## src/rtl/uart_cmd_rx.sv

```systemverilog
// 8N1 UART receiver with an ASCII tempo-command decoder.
// Emits the received byte, valid/frame-error strobes and one-cycle command pulses.
module uart_cmd_rx #(
  parameter int CLKS_PER_BIT = 434,
  parameter int CMD_ENABLE   = 1
) (
  input  logic       i_clk,
  input  logic       i_reset_n,
  input  logic       i_uart_rx,
  output logic [7:0] o_rx_byte,
  output logic       o_rx_valid,
  output logic       o_frame_err,
  output logic       o_btn_plus_1,
  output logic       o_btn_plus_5,
  output logic       o_btn_minus_1,
  output logic       o_btn_minus_5,
  output logic       o_btn_reset
);

  localparam int CNT_W = $clog2(CLKS_PER_BIT);
  localparam logic [CNT_W-1:0] HALF = CNT_W'(CLKS_PER_BIT / 2);
  localparam logic [CNT_W-1:0] LAST = CNT_W'(CLKS_PER_BIT - 1);
  localparam logic             CMD_ON = (CMD_ENABLE != 0);

  typedef enum logic [2:0] {S_IDLE, S_START, S_DATA, S_STOP, S_WAIT_IDLE} state_t;

  state_t           r_state, w_state_nxt;
  logic [CNT_W-1:0] r_cnt, w_cnt_nxt;
  logic [2:0]       r_idx, w_idx_nxt;
  logic [7:0]       r_shift;
  logic             r_rx_meta, r_rx_s;
  logic             w_shift_en, w_done, w_err;
  logic             w_is_p1, w_is_p5, w_is_m1, w_is_m5, w_is_rst;

  always_ff @(posedge i_clk or negedge i_reset_n) begin
    if (!i_reset_n) begin
      r_rx_meta <= 1'b1;
      r_rx_s    <= 1'b1;
    end else begin
      r_rx_meta <= i_uart_rx;
      r_rx_s    <= r_rx_meta;
    end
  end

  always_ff @(posedge i_clk or negedge i_reset_n) begin
    if (!i_reset_n) begin
      r_state <= S_IDLE;
      r_cnt   <= '0;
      r_idx   <= '0;
    end else begin
      r_state <= w_state_nxt;
      r_cnt   <= w_cnt_nxt;
      r_idx   <= w_idx_nxt;
    end
  end

  // Counter starts at 1 in START so the cycle that detected the edge counts
  // toward the half-bit, keeping samples near bit centres under baud error.
  always_comb begin
    w_state_nxt = r_state;
    w_cnt_nxt   = r_cnt;
    w_idx_nxt   = r_idx;
    w_shift_en  = 1'b0;
    w_done      = 1'b0;
    w_err       = 1'b0;
    case (r_state)
      S_IDLE: begin
        if (!r_rx_s) begin
          w_cnt_nxt   = CNT_W'(1);
          w_state_nxt = S_START;
        end
      end
      S_START: begin
        if (r_cnt == HALF) begin
          if (r_rx_s) begin
            w_state_nxt = S_IDLE;
          end else begin
            w_cnt_nxt   = '0;
            w_idx_nxt   = '0;
            w_state_nxt = S_DATA;
          end
        end else begin
          w_cnt_nxt = r_cnt + CNT_W'(1);
        end
      end
      S_DATA: begin
        if (r_cnt == LAST) begin
          w_cnt_nxt  = '0;
          w_shift_en = 1'b1;
          if (r_idx == 3'd7) w_state_nxt = S_STOP;
          else               w_idx_nxt   = r_idx + 3'd1;
        end else begin
          w_cnt_nxt = r_cnt + CNT_W'(1);
        end
      end
      S_STOP: begin
        if (r_cnt == LAST) begin
          w_cnt_nxt = '0;
          if (r_rx_s) begin
            w_done      = 1'b1;
            w_state_nxt = S_IDLE;
          end else begin
            w_err       = 1'b1;
            w_state_nxt = S_WAIT_IDLE;
          end
        end else begin
          w_cnt_nxt = r_cnt + CNT_W'(1);
        end
      end
      S_WAIT_IDLE: begin
        if (r_rx_s) w_state_nxt = S_IDLE;
      end
      default: w_state_nxt = S_IDLE;
    endcase
  end

  always_comb begin
    w_is_p1  = (r_shift == 8'h2B) || (r_shift == 8'h75);
    w_is_p5  = (r_shift == 8'h55);
    w_is_m1  = (r_shift == 8'h2D) || (r_shift == 8'h64);
    w_is_m5  = (r_shift == 8'h44);
    w_is_rst = (r_shift == 8'h72) || (r_shift == 8'h52);
  end

  always_ff @(posedge i_clk or negedge i_reset_n) begin
    if (!i_reset_n) begin
      r_shift       <= '0;
      o_rx_byte     <= '0;
      o_rx_valid    <= 1'b0;
      o_frame_err   <= 1'b0;
      o_btn_plus_1  <= 1'b0;
      o_btn_plus_5  <= 1'b0;
      o_btn_minus_1 <= 1'b0;
      o_btn_minus_5 <= 1'b0;
      o_btn_reset   <= 1'b0;
    end else begin
      if (w_shift_en) r_shift[r_idx] <= r_rx_s;
      if (w_done)     o_rx_byte      <= r_shift;
      o_rx_valid    <= w_done;
      o_frame_err   <= w_err;
      o_btn_plus_1  <= CMD_ON && w_done && w_is_p1;
      o_btn_plus_5  <= CMD_ON && w_done && w_is_p5;
      o_btn_minus_1 <= CMD_ON && w_done && w_is_m1;
      o_btn_minus_5 <= CMD_ON && w_done && w_is_m5;
      o_btn_reset   <= CMD_ON && w_done && w_is_rst;
    end
  end

endmodule

```

## config.mk

```make
export PLATFORM = ihp-sg13g2
export DESIGN_NAME = uart_cmd_rx
export DESIGN_NICKNAME = d
export VERILOG_FILES = /design/src/rtl/uart_cmd_rx.sv
export SDC_FILE = /design/constraint.sdc
export NUM_CORES = 1
export LEC_CHECK = 0
export ABC_AREA = 1
export BUFFER_PORTS_ARGS = -buffer_cell sg13g2_buf_2
export CAP_MARGIN = 20
export CORE_MARGIN = 20
export CORE_UTILIZATION = 40
export DETAILED_ROUTE_END_ITERATION = 7
export PLACE_DENSITY = 0.7
export SKIP_LAST_GASP = 1
export SYNTH_ARGS = -nofsm -noshare
export SYNTH_HDL_FRONTEND = slang
export SYNTH_SLANG_ARGS = --single-unit
```

## constraint.sdc

```tcl
create_clock -name i_clk -period 1.2 [get_ports i_clk]
set_input_delay 0.06 -clock i_clk [delete_from_list [all_inputs] [get_ports i_clk]]
set_output_delay 0.06 -clock i_clk [all_outputs]
set_load 0.03 [all_outputs]
```

==> results.ini, run 1 <==
[status]
status=finished clean

[critical_path]
timing.rr.end=o_rx_byte[3]$_DFFE_PN0P_
required_ps=1290
worst-path-max-fanout=7
startpoint_type=register
end_kind=register
r2r_cells=7
crit_family=simple AND/OR/NAND/NOR gates
r2r_slack_ps=130
cp.arrival_ps=1160
r2r_start=r_state[1]$_DFFE_PN0P_
crit_top_cell=nor2_1
crit_chain=inv_1 > nor2_1 > nand2_1 > nor2_1 > nand2_2 > buf_2 > o21ai_1
worstSetupPathType=reg2reg
cp_slowest_cell=dfrbpq_1
slowest_delay_ps=230
path_buf_inv=2

[sta]
relSlewSlack_pct=90.6
min_period_ps=1070
setup_slack_ps=131
fin_worst_skew_ps=5.91
tns_ps=0
fmax_mhz=935
period_share_pct=89.1
worst_pin_slew_ps=237
drv_fanout=0
setup_violations=0
hold_violations=0
rsz0062_at_grt=no
slew_viol_final=0

[place]
gp_congestion=0.511
hpwl_mm=4.47
io_buffers=17
place_ws_ps=63.3

[clocking]
cts_tree=built
cts_max_path_buffers=2
clk_pin_slew_ps=40
numCtsBuffers=9
cts_root_buf=buf_4
clkLatencyLatePin_ps=220
cts.sinks=40
htreeDepth=3

[floorplanning]
die_w_um=138
die_area_um2=19000
io_pins=18
core_region_area_um2=9210
die_h_um=138
initial_core_util_pct=41.7
rows=25
taps=0

[finish]
diodes=0
drive_gt1_share_pct=15.7
syn_to_final_growth_pct=11.4
nets=323

[synth]
synth-seq-cells=40
syn_nets=274
ys.warnings.count=1
synthesis.area_um2=3840
synthCells=271
avgSynthCellArea_um2=14.2
synth_cell_types=22
yosysSeqAreaShare_pct=51.0

[power]
p_switching_mw=0.720
leakagePower_nw=321
seq_power_share_pct=64.6
power.density_nw_per_um2=728
ir_drop_mv=7.93
internal_power_mw=2.39
switching_share_pct=23.1
p_total_mw=3.11
power_frac_comb_pct=17.0
power_frac_clock_pct=18.3

[detailed_routing]
postRouteWirelength_mm=5.86
first_pass_iters=4
drt-initial-drc-count=80
wl_metal2_mm=3.08
metal3_length_mm=2.66
wl_per_cell_um=18.4
drc=0
dr_wl_metal4_um=121
viasPerCell=5.58
postRouteAntennaNets=0
via_count=1775

[global_routing]
antenna_found_initial=0
overflow=0
grt_pass1_vias=1787
grt_pass1_wl_mm=9.68
grt_util_all_layers_pct=4.34
grt_start_max_net_pins=9

[hold_path]
min_path_type=in2async

[flow_run]
max_cap_viol_count=0

-- routing by layer --
| layer | vias up | GRT usage (%) | share of wire (%) |
|---|---|---|---|
| Metal1 | 987 | - | - |
| Metal4 | 0 | 0 | 2.1 |
| Metal2 | 763 | 10.6 | 53 |
| Metal5 | - | 0 | 0 |
| Metal3 | 25 | 7.15 | 45 |
-- layout by cell type (no fill, tap or decap) --
master,synthesis,routed
a21oi_1,7,7
and2_1,1,1
buf_1,0,17
buf_2,1,24
buf_4,3,9
dfrbpq_1,40,38
dfrbpq_2,0,2
dlygate4sd3_1,0,1
inv_1,24,24
inv_2,4,4
inv_4,1,1
nand2_1,93,93
nand2_2,3,3
nand2b_1,3,3
nand3_1,30,30
nand4_1,4,4
nor2_1,23,23
nor2_2,4,4
nor2b_1,7,7
nor3_1,5,5
nor3_2,3,3
nor4_1,1,1
o21ai_1,9,9
xnor2_1,4,4
xor2_1,1,1
-- state kept, by name, indices dropped and copies added, names as in the netlist, 3 cells and up --
name,cells
r_state,3
r_idx,3
o_rx_byte,8
r_shift,8
r_cnt,9
-- per-stage QoR --
stage,utilization [%],area (um^2),hold slack [ps],std cells
global route,46.5,4280,76.6,318
global placement,44.3,4080,170,302
detailed placement,44.3,4080,170,302
floorplan,-,3840,111,271
CTS,45.9,4220,82.0,312
finish,46.5,4280,89.1,318
-- power groups by stage --
stage,Clock (mW),Sequential (mW),Combinational (mW)
CTS,0.582,2.01,0.527
global placement,0,2.03,0.516
detailed placement,0,2.03,0.522
floorplan,0,2.01,0.394
finish,0.571,2.01,0.531
global route,0.626,2.02,0.598
-- cell families (layout without fill, tap and decap cells) --
logic type,after synthesis,count (layout),synth area share [%]
AOI/OAI and AO/OA,16,16,3.78
xor gates and xnor gates,5,5,1.89
buffers and inverters,33,80,5.81
DFF,40,40,51.0
and+or+nand+nor,177,177,37.5
-- how the worst max path moves through the flow --
stage          cells after the start              startpoint                  endpoint
6_report                           7  r_state[1]$_DFFE_PN0P_  o_rx_byte[3]$_DFFE_PN0P_
3_3_place_gp                       9    r_cnt[0]$_DFFE_PN0P_  o_rx_byte[7]$_DFFE_PN0P_
3_5_place_dp                       9    r_cnt[0]$_DFFE_PN0P_  o_rx_byte[3]$_DFFE_PN0P_
2_1_floorplan                      9    r_cnt[0]$_DFFE_PN0P_    r_shift[4]$_DFFE_PN0P_
4_1_cts                            9    r_cnt[0]$_DFFE_PN0P_  o_rx_byte[3]$_DFFE_PN0P_
5_1_grt                            9    r_cnt[6]$_DFFE_PN0P_      r_idx[0]$_DFFE_PN0P_
-- area by class of cell --
| class | count | area (um^2) |
|---|---|---|
| clock buffer | 9 | 131 |
| fill | 571 | 4930 |
| inverter | 29 | 171 |
| multi-input combinational | 198 | 1660 |
| sequential | 40 | 1960 |
| timing repair buffer | 42 | 357 |
-- synthesized netlist by cell type (all sizes together) --
library cell | instances | share of area, %
nand2 | 96 | 18
nand3 | 30 | 7.1
nor4 | 1 | 0.28
nor3 | 8 | 2.5
xnor2 | 4 | 1.5
nor2 | 27 | 5.5
buf | 4 | 1.4
nor2b | 7 | 1.7
and2 | 1 | 0.24
inv | 29 | 4.4
nand4 | 4 | 1.1
nand2b | 3 | 0.71
xor2 | 1 | 0.38
o21ai | 9 | 2.1
a21oi | 7 | 1.7
dfrbpq | 40 | 51
-- what timing repair did --
action	4_1_cts	5_1_grt
endpoints found under the hold margin	1	0
gates resized for setup	0	4
setup buffers	0	6
endpoints found under the setup margin	0	15
hold buffers	1	0
Note: power is estimated with default switching activity, not from simulation.
==> run 2: changes to the inputs <==
- CAP_MARGIN: 20 -> 0
- CELL_PAD_IN_SITES_DETAIL_PLACEMENT: not set -> 1
- CELL_PAD_IN_SITES_GLOBAL_PLACEMENT: not set -> 1
- CORE_ASPECT_RATIO: not set -> 1.1
- PLACE_DENSITY: 0.7 -> 0.83
==> results.ini, run 2 (same netlist as run 1, synthesis figures left out) <==
[sta]
hold_violations=0  ; unchanged
tns_ps=0  ; unchanged
fin_worst_skew_ps=8.31  ; was 5.91 ps
min_period_ps=1070  ; about the same
setup_violations=0  ; unchanged
timing.hold.ws_ps=66.6  ; was 89.1 ps
fmax_mhz=936  ; was 935 MHz
rsz0062_at_grt=yes  ; was no
slew_viol_final=0  ; unchanged
worst_pin_slew_ps=223  ; was 237 ps
drv_fanout=0  ; unchanged
period_share_pct=89.1  ; about the same
relSlewSlack_pct=91.1  ; was 90.6%

[clocking]
cts_root_buf=buf_4  ; unchanged
cts_max_path_buffers=2  ; unchanged
numCtsBuffers=9  ; unchanged
cts.sinks=40  ; unchanged
cts_tree=built  ; unchanged
htreeDepth=3  ; unchanged
clkLatencyLatePin_ps=240  ; was 220 ps
clk_pin_slew_ps=50  ; was 40 ps

[detailed_routing]
drt-initial-drc-count=57  ; was 80
via_count=1765  ; was 1775
postRouteWirelength_mm=6.57  ; was 5.86 mm
postRouteAntennaNets=0  ; unchanged
wl_per_cell_um=21.0  ; was 18.4 um
drc=0  ; unchanged
viasPerCell=5.64  ; was 5.58
first_pass_iters=4  ; unchanged

[place]
io_buffers=17  ; unchanged
dp.cells=301  ; was 302
gp_congestion=0.478  ; was 0.511
hpwl_mm=5.11  ; was 4.47 mm

[floorplanning]
initial_core_util_pct=42.0  ; was 41.7%
die_h_um=143  ; was 138 um
rows=26  ; was 25
die_w_um=133  ; was 138 um
io_pins=18  ; unchanged
taps=0  ; unchanged
die_area_um2=19000  ; about the same
core_region_area_um2=9150  ; was 9210 um^2

[critical_path]
timing.rr.end=r_shift[5]$_DFFE_PN0P_  ; was o_rx_byte[3]$_DFFE_PN0P_
startpoint_type=register  ; unchanged
r2r_cells=8  ; was 7
worst-path-max-fanout=8  ; was 7
end_kind=register  ; unchanged
r2r_start=r_cnt[4]$_DFFE_PN0P_  ; was r_state[1]$_DFFE_PN0P_
cp.arrival_ps=1180  ; was 1160 ps
required_ps=1310  ; was 1290 ps
worstSetupPathType=reg2reg  ; unchanged
r2r_slack_ps=130  ; about the same

[finish]
largest_register=r_cnt  ; unchanged
final_common_cell=nand2_1  ; unchanged
largest_reg_flops=9  ; unchanged
drive_gt1_share_pct=16.9  ; was 15.7%
final_cell_mix=90 x nand2_1, 40 x dfrbpq_1, 30 x nand3_1  ; was 93 x nand2_1, 38 x dfrbpq_1, 30 x nand3_1
syn_to_final_growth_pct=11.4  ; about the same
reg.largest.list=r_cnt x9, o_rx_byte x8, r_shift x8  ; unchanged
fill_cells=653  ; was 571
nets=318  ; was 323
post-route-util_pct=46.7  ; was 46.5%
stdcell_count=313  ; was 318
diodes=0  ; unchanged

[flow_run]
max_cap_viol_count=0  ; unchanged

[status]
status=finished clean  ; unchanged

[hold_path]
min_path_type=in2async  ; unchanged

[power]
leakagePower_nw=290  ; was 321 nW
power_frac_comb_pct=18.5  ; was 17.0%
seq_power_share_pct=63.6  ; was 64.6%
power_frac_clock_pct=17.9  ; was 18.3%
ir_drop_mv=5.06  ; was 7.93 mV
p_total_mw=3.15  ; was 3.11 mW
power.density_nw_per_um2=736  ; was 728 nW/um^2
switching_share_pct=23.6  ; was 23.1%
p_switching_mw=0.743  ; was 0.720 mW
internal_power_mw=2.40  ; was 2.39 mW

[global_routing]
grt_pass1_vias=1895  ; was 1787
grt_start_max_net_pins=9  ; unchanged
grt_util_all_layers_pct=5.20  ; was 4.34%
antenna_found_initial=0  ; unchanged
grt_pass1_wl_mm=11.1  ; was 9.68 mm
overflow=0  ; unchanged

[run 2: changes by cell type in the layout (fill, tap and decap cells not counted), moves of 2 or more]
cell      previous run  this run
buf_1               17        13
buf_2               24        22
dfrbpq_1            38        40
dfrbpq_2             2         0
nand2_1             93        90
nand2_2              3         6
nor2_1              23        21
nor2_2               4         6
[run 2: how the worst max path moves through the flow]
stage,startpoint,end,slack (ps),cells past startpoint
after global routing,r_cnt[6]$_DFFE_PN0P_,r_cnt[1]$_DFFE_PN0P_,-9,9
after detailed placement,r_cnt[4]$_DFFE_PN0P_,r_shift[4]$_DFFE_PN0P_,40,8
final,r_cnt[4]$_DFFE_PN0P_,r_shift[5]$_DFFE_PN0P_,130,8
after floorplan,r_cnt[0]$_DFFE_PN0P_,r_shift[4]$_DFFE_PN0P_,230,9
after global placement,r_state[0]$_DFFE_PN0P_,r_cnt[1]$_DFFE_PN0P_,90,6
after CTS,r_cnt[4]$_DFFE_PN0P_,r_shift[4]$_DFFE_PN0P_,20,8
[run 2: worst max-delay path, cell delays in order, from the launching register on]
cell,delay (ps)
dfrbpq_1,240
nand2_2,100
nor2_2,80
nand2_2,120
nor3_2,140
buf_8,110
nand2_1,60
nand2_1,50
nand2_1,50
[run 2: cell type report]
class | instances | area [um^2] | share of cell area [%]
flip-flops and latches | 40 | 1960 | 45.8
repair buffers | 37 | 334 | 7.81
multi-input cells | 198 | 1680 | 39.3
inverters | 29 | 171 | 3.99
clock buffers | 9 | 131 | 3.05
[run 2: through the flow]
step	worst slack [ps]	instance area, um^2
2_1_floorplan	233	3840
3_3_place_gp	86.6	4070
3_5_place_dp	39.6	4070
4_1_cts	23.6	4210
5_1_grt	-9.13	4280
6_report	131	4280
[run 2: power groups by stage]
| stage | Sequential, mW | Clock, mW | Combinational (mW) |
|---|---|---|---|
| after floorplan | 2.01 | 0 | 0.394 |
| after global placement | 2.01 | 0 | 0.547 |
| after detailed placement | 2.02 | 0 | 0.564 |
| after CTS | 2.00 | 0.585 | 0.569 |
| after global routing | 2.01 | 0.629 | 0.665 |
| final | 2.00 | 0.563 | 0.584 |
[run 2: repair_timing]
| item | 4_1_cts | 5_1_grt |
|---|---|---|
| setup buffers | 0 | 2 |
| hold buffers | 1 | 0 |
| endpoints found under the hold margin | 1 | 0 |
| resized for setup | 0 | 9 |
| setup endpoints to repair | 0 | 29 |
[run 2: layer usage]
metal	global-route usage, %	wire, um	vias to the layer above
Metal4	0	36	0
Metal1	-	-	977
Metal3	7.36	2740	6
Metal5	0	0	-
Metal2	14.4	3790	782
==> run 3: changes to the inputs <==
- CORE_UTILIZATION: 40 -> 25
- PLACE_DENSITY: 0.83 -> 0.6
==> results.ini, run 3 (same netlist as run 1, synthesis figures left out) <==
[critical_path]
required_ps=1300  ; was 1310 ps
end_kind=register  ; unchanged
cp.arrival_ps=1190  ; was 1180 ps
slowest_delay_ps=230  ; was 240 ps
worst-path-max-fanout=8  ; unchanged
startpoint_type=register  ; unchanged
worstSetupPathType=reg2reg  ; unchanged
crit_chain=inv_1 > nor2_1 > nand2_1 > nor2_1 > nand2_2 > buf_1 > o21ai_1  ; was nand2_2 > nor2_2 > nand2_2 > nor3_2 > buf_8 > nand2_1 > nand2_1 > nand2_1
crit_top_cell=nor2_1  ; was nand2_1
cp_slowest_cell=dfrbpq_1  ; unchanged

[global_routing]
overflow=0  ; unchanged
grt_pass1_wl_mm=11.3  ; was 11.1 mm
grt_start_max_net_pins=9  ; unchanged
grt_pass1_vias=1923  ; was 1895
grt_util_all_layers_pct=3.71  ; was 5.20%
antenna_found_initial=0  ; unchanged

[floorplanning]
io_pins=18  ; unchanged
die_area_um2=26900  ; was 19000 um^2
die_h_um=170  ; was 143 um
rows=33  ; was 26
taps=0  ; unchanged
core_region_area_um2=14700  ; was 9150 um^2
die_w_um=158  ; was 133 um
initial_core_util_pct=26.2  ; was 42.0%

[sta]
rsz0062_at_grt=yes  ; unchanged
relSlewSlack_pct=89.1  ; was 91.1%
period_share_pct=90.5  ; was 89.1%
setup_slack_ps=114  ; was 131 ps
slew_viol_final=0  ; unchanged
hold_violations=0  ; unchanged
fmax_mhz=920  ; was 936 MHz
setup_violations=0  ; unchanged
drv_fanout=0  ; unchanged
worst_pin_slew_ps=274  ; was 223 ps
fin_worst_skew_ps=6.30  ; was 8.31 ps
min_period_ps=1090  ; was 1070 ps

[finish]
stdcell_count=318  ; was 313
diodes=0  ; unchanged
final_common_cell=nand2_1  ; unchanged
reg.largest.list=r_cnt x9, o_rx_byte x8, r_shift x8  ; unchanged
largest_register=r_cnt  ; unchanged
largest_reg_flops=9  ; unchanged
drive_gt1_share_pct=14.2  ; was 16.9%
final_cell_mix=93 x nand2_1, 39 x dfrbpq_1, 30 x nand3_1  ; was 90 x nand2_1, 40 x dfrbpq_1, 30 x nand3_1
nets=323  ; was 318
syn_to_final_growth_pct=11.3  ; was 11.4%
post-route-util_pct=29.1  ; was 46.7%
fill_cells=1115  ; was 653

[power]
ir_drop_mv=8.48  ; was 5.06 mV
power.density_nw_per_um2=732  ; was 736 nW/um^2
leakagePower_nw=630  ; was 290 nW

[clocking]
numCtsBuffers=9  ; unchanged
cts.sinks=40  ; unchanged
clk_pin_slew_ps=40  ; was 50 ps
clkLatencyLatePin_ps=230  ; was 240 ps
cts_root_buf=buf_4  ; unchanged
cts_tree=built  ; unchanged
cts_max_path_buffers=2  ; unchanged
htreeDepth=3  ; unchanged

[detailed_routing]
drc=0  ; unchanged
wl_per_cell_um=21.4  ; was 21.0 um
dr_wl_metal4_um=52  ; was 36 um
wl_metal2_mm=3.80  ; was 3.79 mm
first_pass_iters=4  ; unchanged
via_count=1799  ; was 1765
top_layer=Metal4  ; unchanged
drt-initial-drc-count=82  ; was 57
postRouteWirelength_mm=6.81  ; was 6.57 mm
viasPerCell=5.66  ; was 5.64
postRouteAntennaNets=0  ; unchanged
metal3_length_mm=2.95  ; was 2.74 mm

[place]
hpwl_mm=5.17  ; was 5.11 mm
dp.cells=305  ; was 301
place_ws_ps=74.8  ; was 39.6 ps
gp_congestion=0.459  ; was 0.478
io_buffers=17  ; unchanged

[hold_path]
min_path_type=in2async  ; unchanged

[status]
status=finished clean  ; unchanged

[flow_run]
max_cap_viol_count=0  ; unchanged

run 3: cell count changes in the layout (fill, tap and decap cells not counted), sizes merged:
cell  delta
buf      +5
run 3: path summary, 6_finish.rpt:
| path | to | cells after the start | slack (ps) | from |
|---|---|---|---|---|
| min | o_frame_err$_DFF_PN0_ | 1 | 70 | i_reset_n |
| max in group asynchronous | r_idx[1]$_DFFE_PN0P_ | 2 | 790 | i_reset_n |
| min in group i_clk | r_rx_s$_DFF_PN1_ | 0 | 200 | r_rx_meta$_DFF_PN1_ |
| max reg2reg | o_rx_byte[0]$_DFFE_PN0P_ | 7 | 110 | r_state[1]$_DFFE_PN0P_ |
| min reg2reg | r_rx_s$_DFF_PN1_ | 0 | 200 | r_rx_meta$_DFF_PN1_ |
| max | o_rx_byte[0]$_DFFE_PN0P_ | 7 | 110 | r_state[1]$_DFFE_PN0P_ |
run 3: report_power, final:
group | switching (mW) | internal, mW | total [mW]
Sequential | 0.0795 | 1.93 | 2.01
Combinational | 0.350 | 0.199 | 0.549
Clock | 0.298 | 0.275 | 0.573
Total | 0.727 | 2.40 | 3.13
run 3: layer usage:
layer   GRT usage [%]  vias to the layer above
Metal1              -                      988
Metal2           9.40                      803
Metal3           5.81                        8
Metal4              0                        0
Metal5              0                        -
run 3: cell type report:
cell class	instances	area [um^2]	share of cell area [%]
sequential	40	1960	45.9
multi-input combinational	198	1660	38.8
timing repair buffer	42	356	8.32
inverter	29	171	3.99
clock buffer	9	131	3.06
run 3: what timing repair did:
item	CTS	global route
setup buffers	0	3
endpoints found under the hold margin	1	0
setup endpoints to repair	0	15
hold buffers	1	0
gates resized for setup	0	2
run 3: metrics by stage:
stage               TNS (ps)  hold WS (ps)  power [mW]  instance area, um^2
floorplan                  0           111        2.41                 3840
global placement           0           171        2.58                 4100
detailed placement         0           171        2.58                 4100
CTS                        0          67.2        3.17                 4250
global route           -7.27          61.0        3.31                 4270
finish                     0          70.4        3.13                 4270
run 3: critical path, delay by kind of cell, from the launching register on:
family                 cells  cell delay [ps]
flip-flops                 1              230
buffers and inverters      2              240
AND/OR/NAND/NOR            4              380
AO/OA/AOI/OAI              1               90
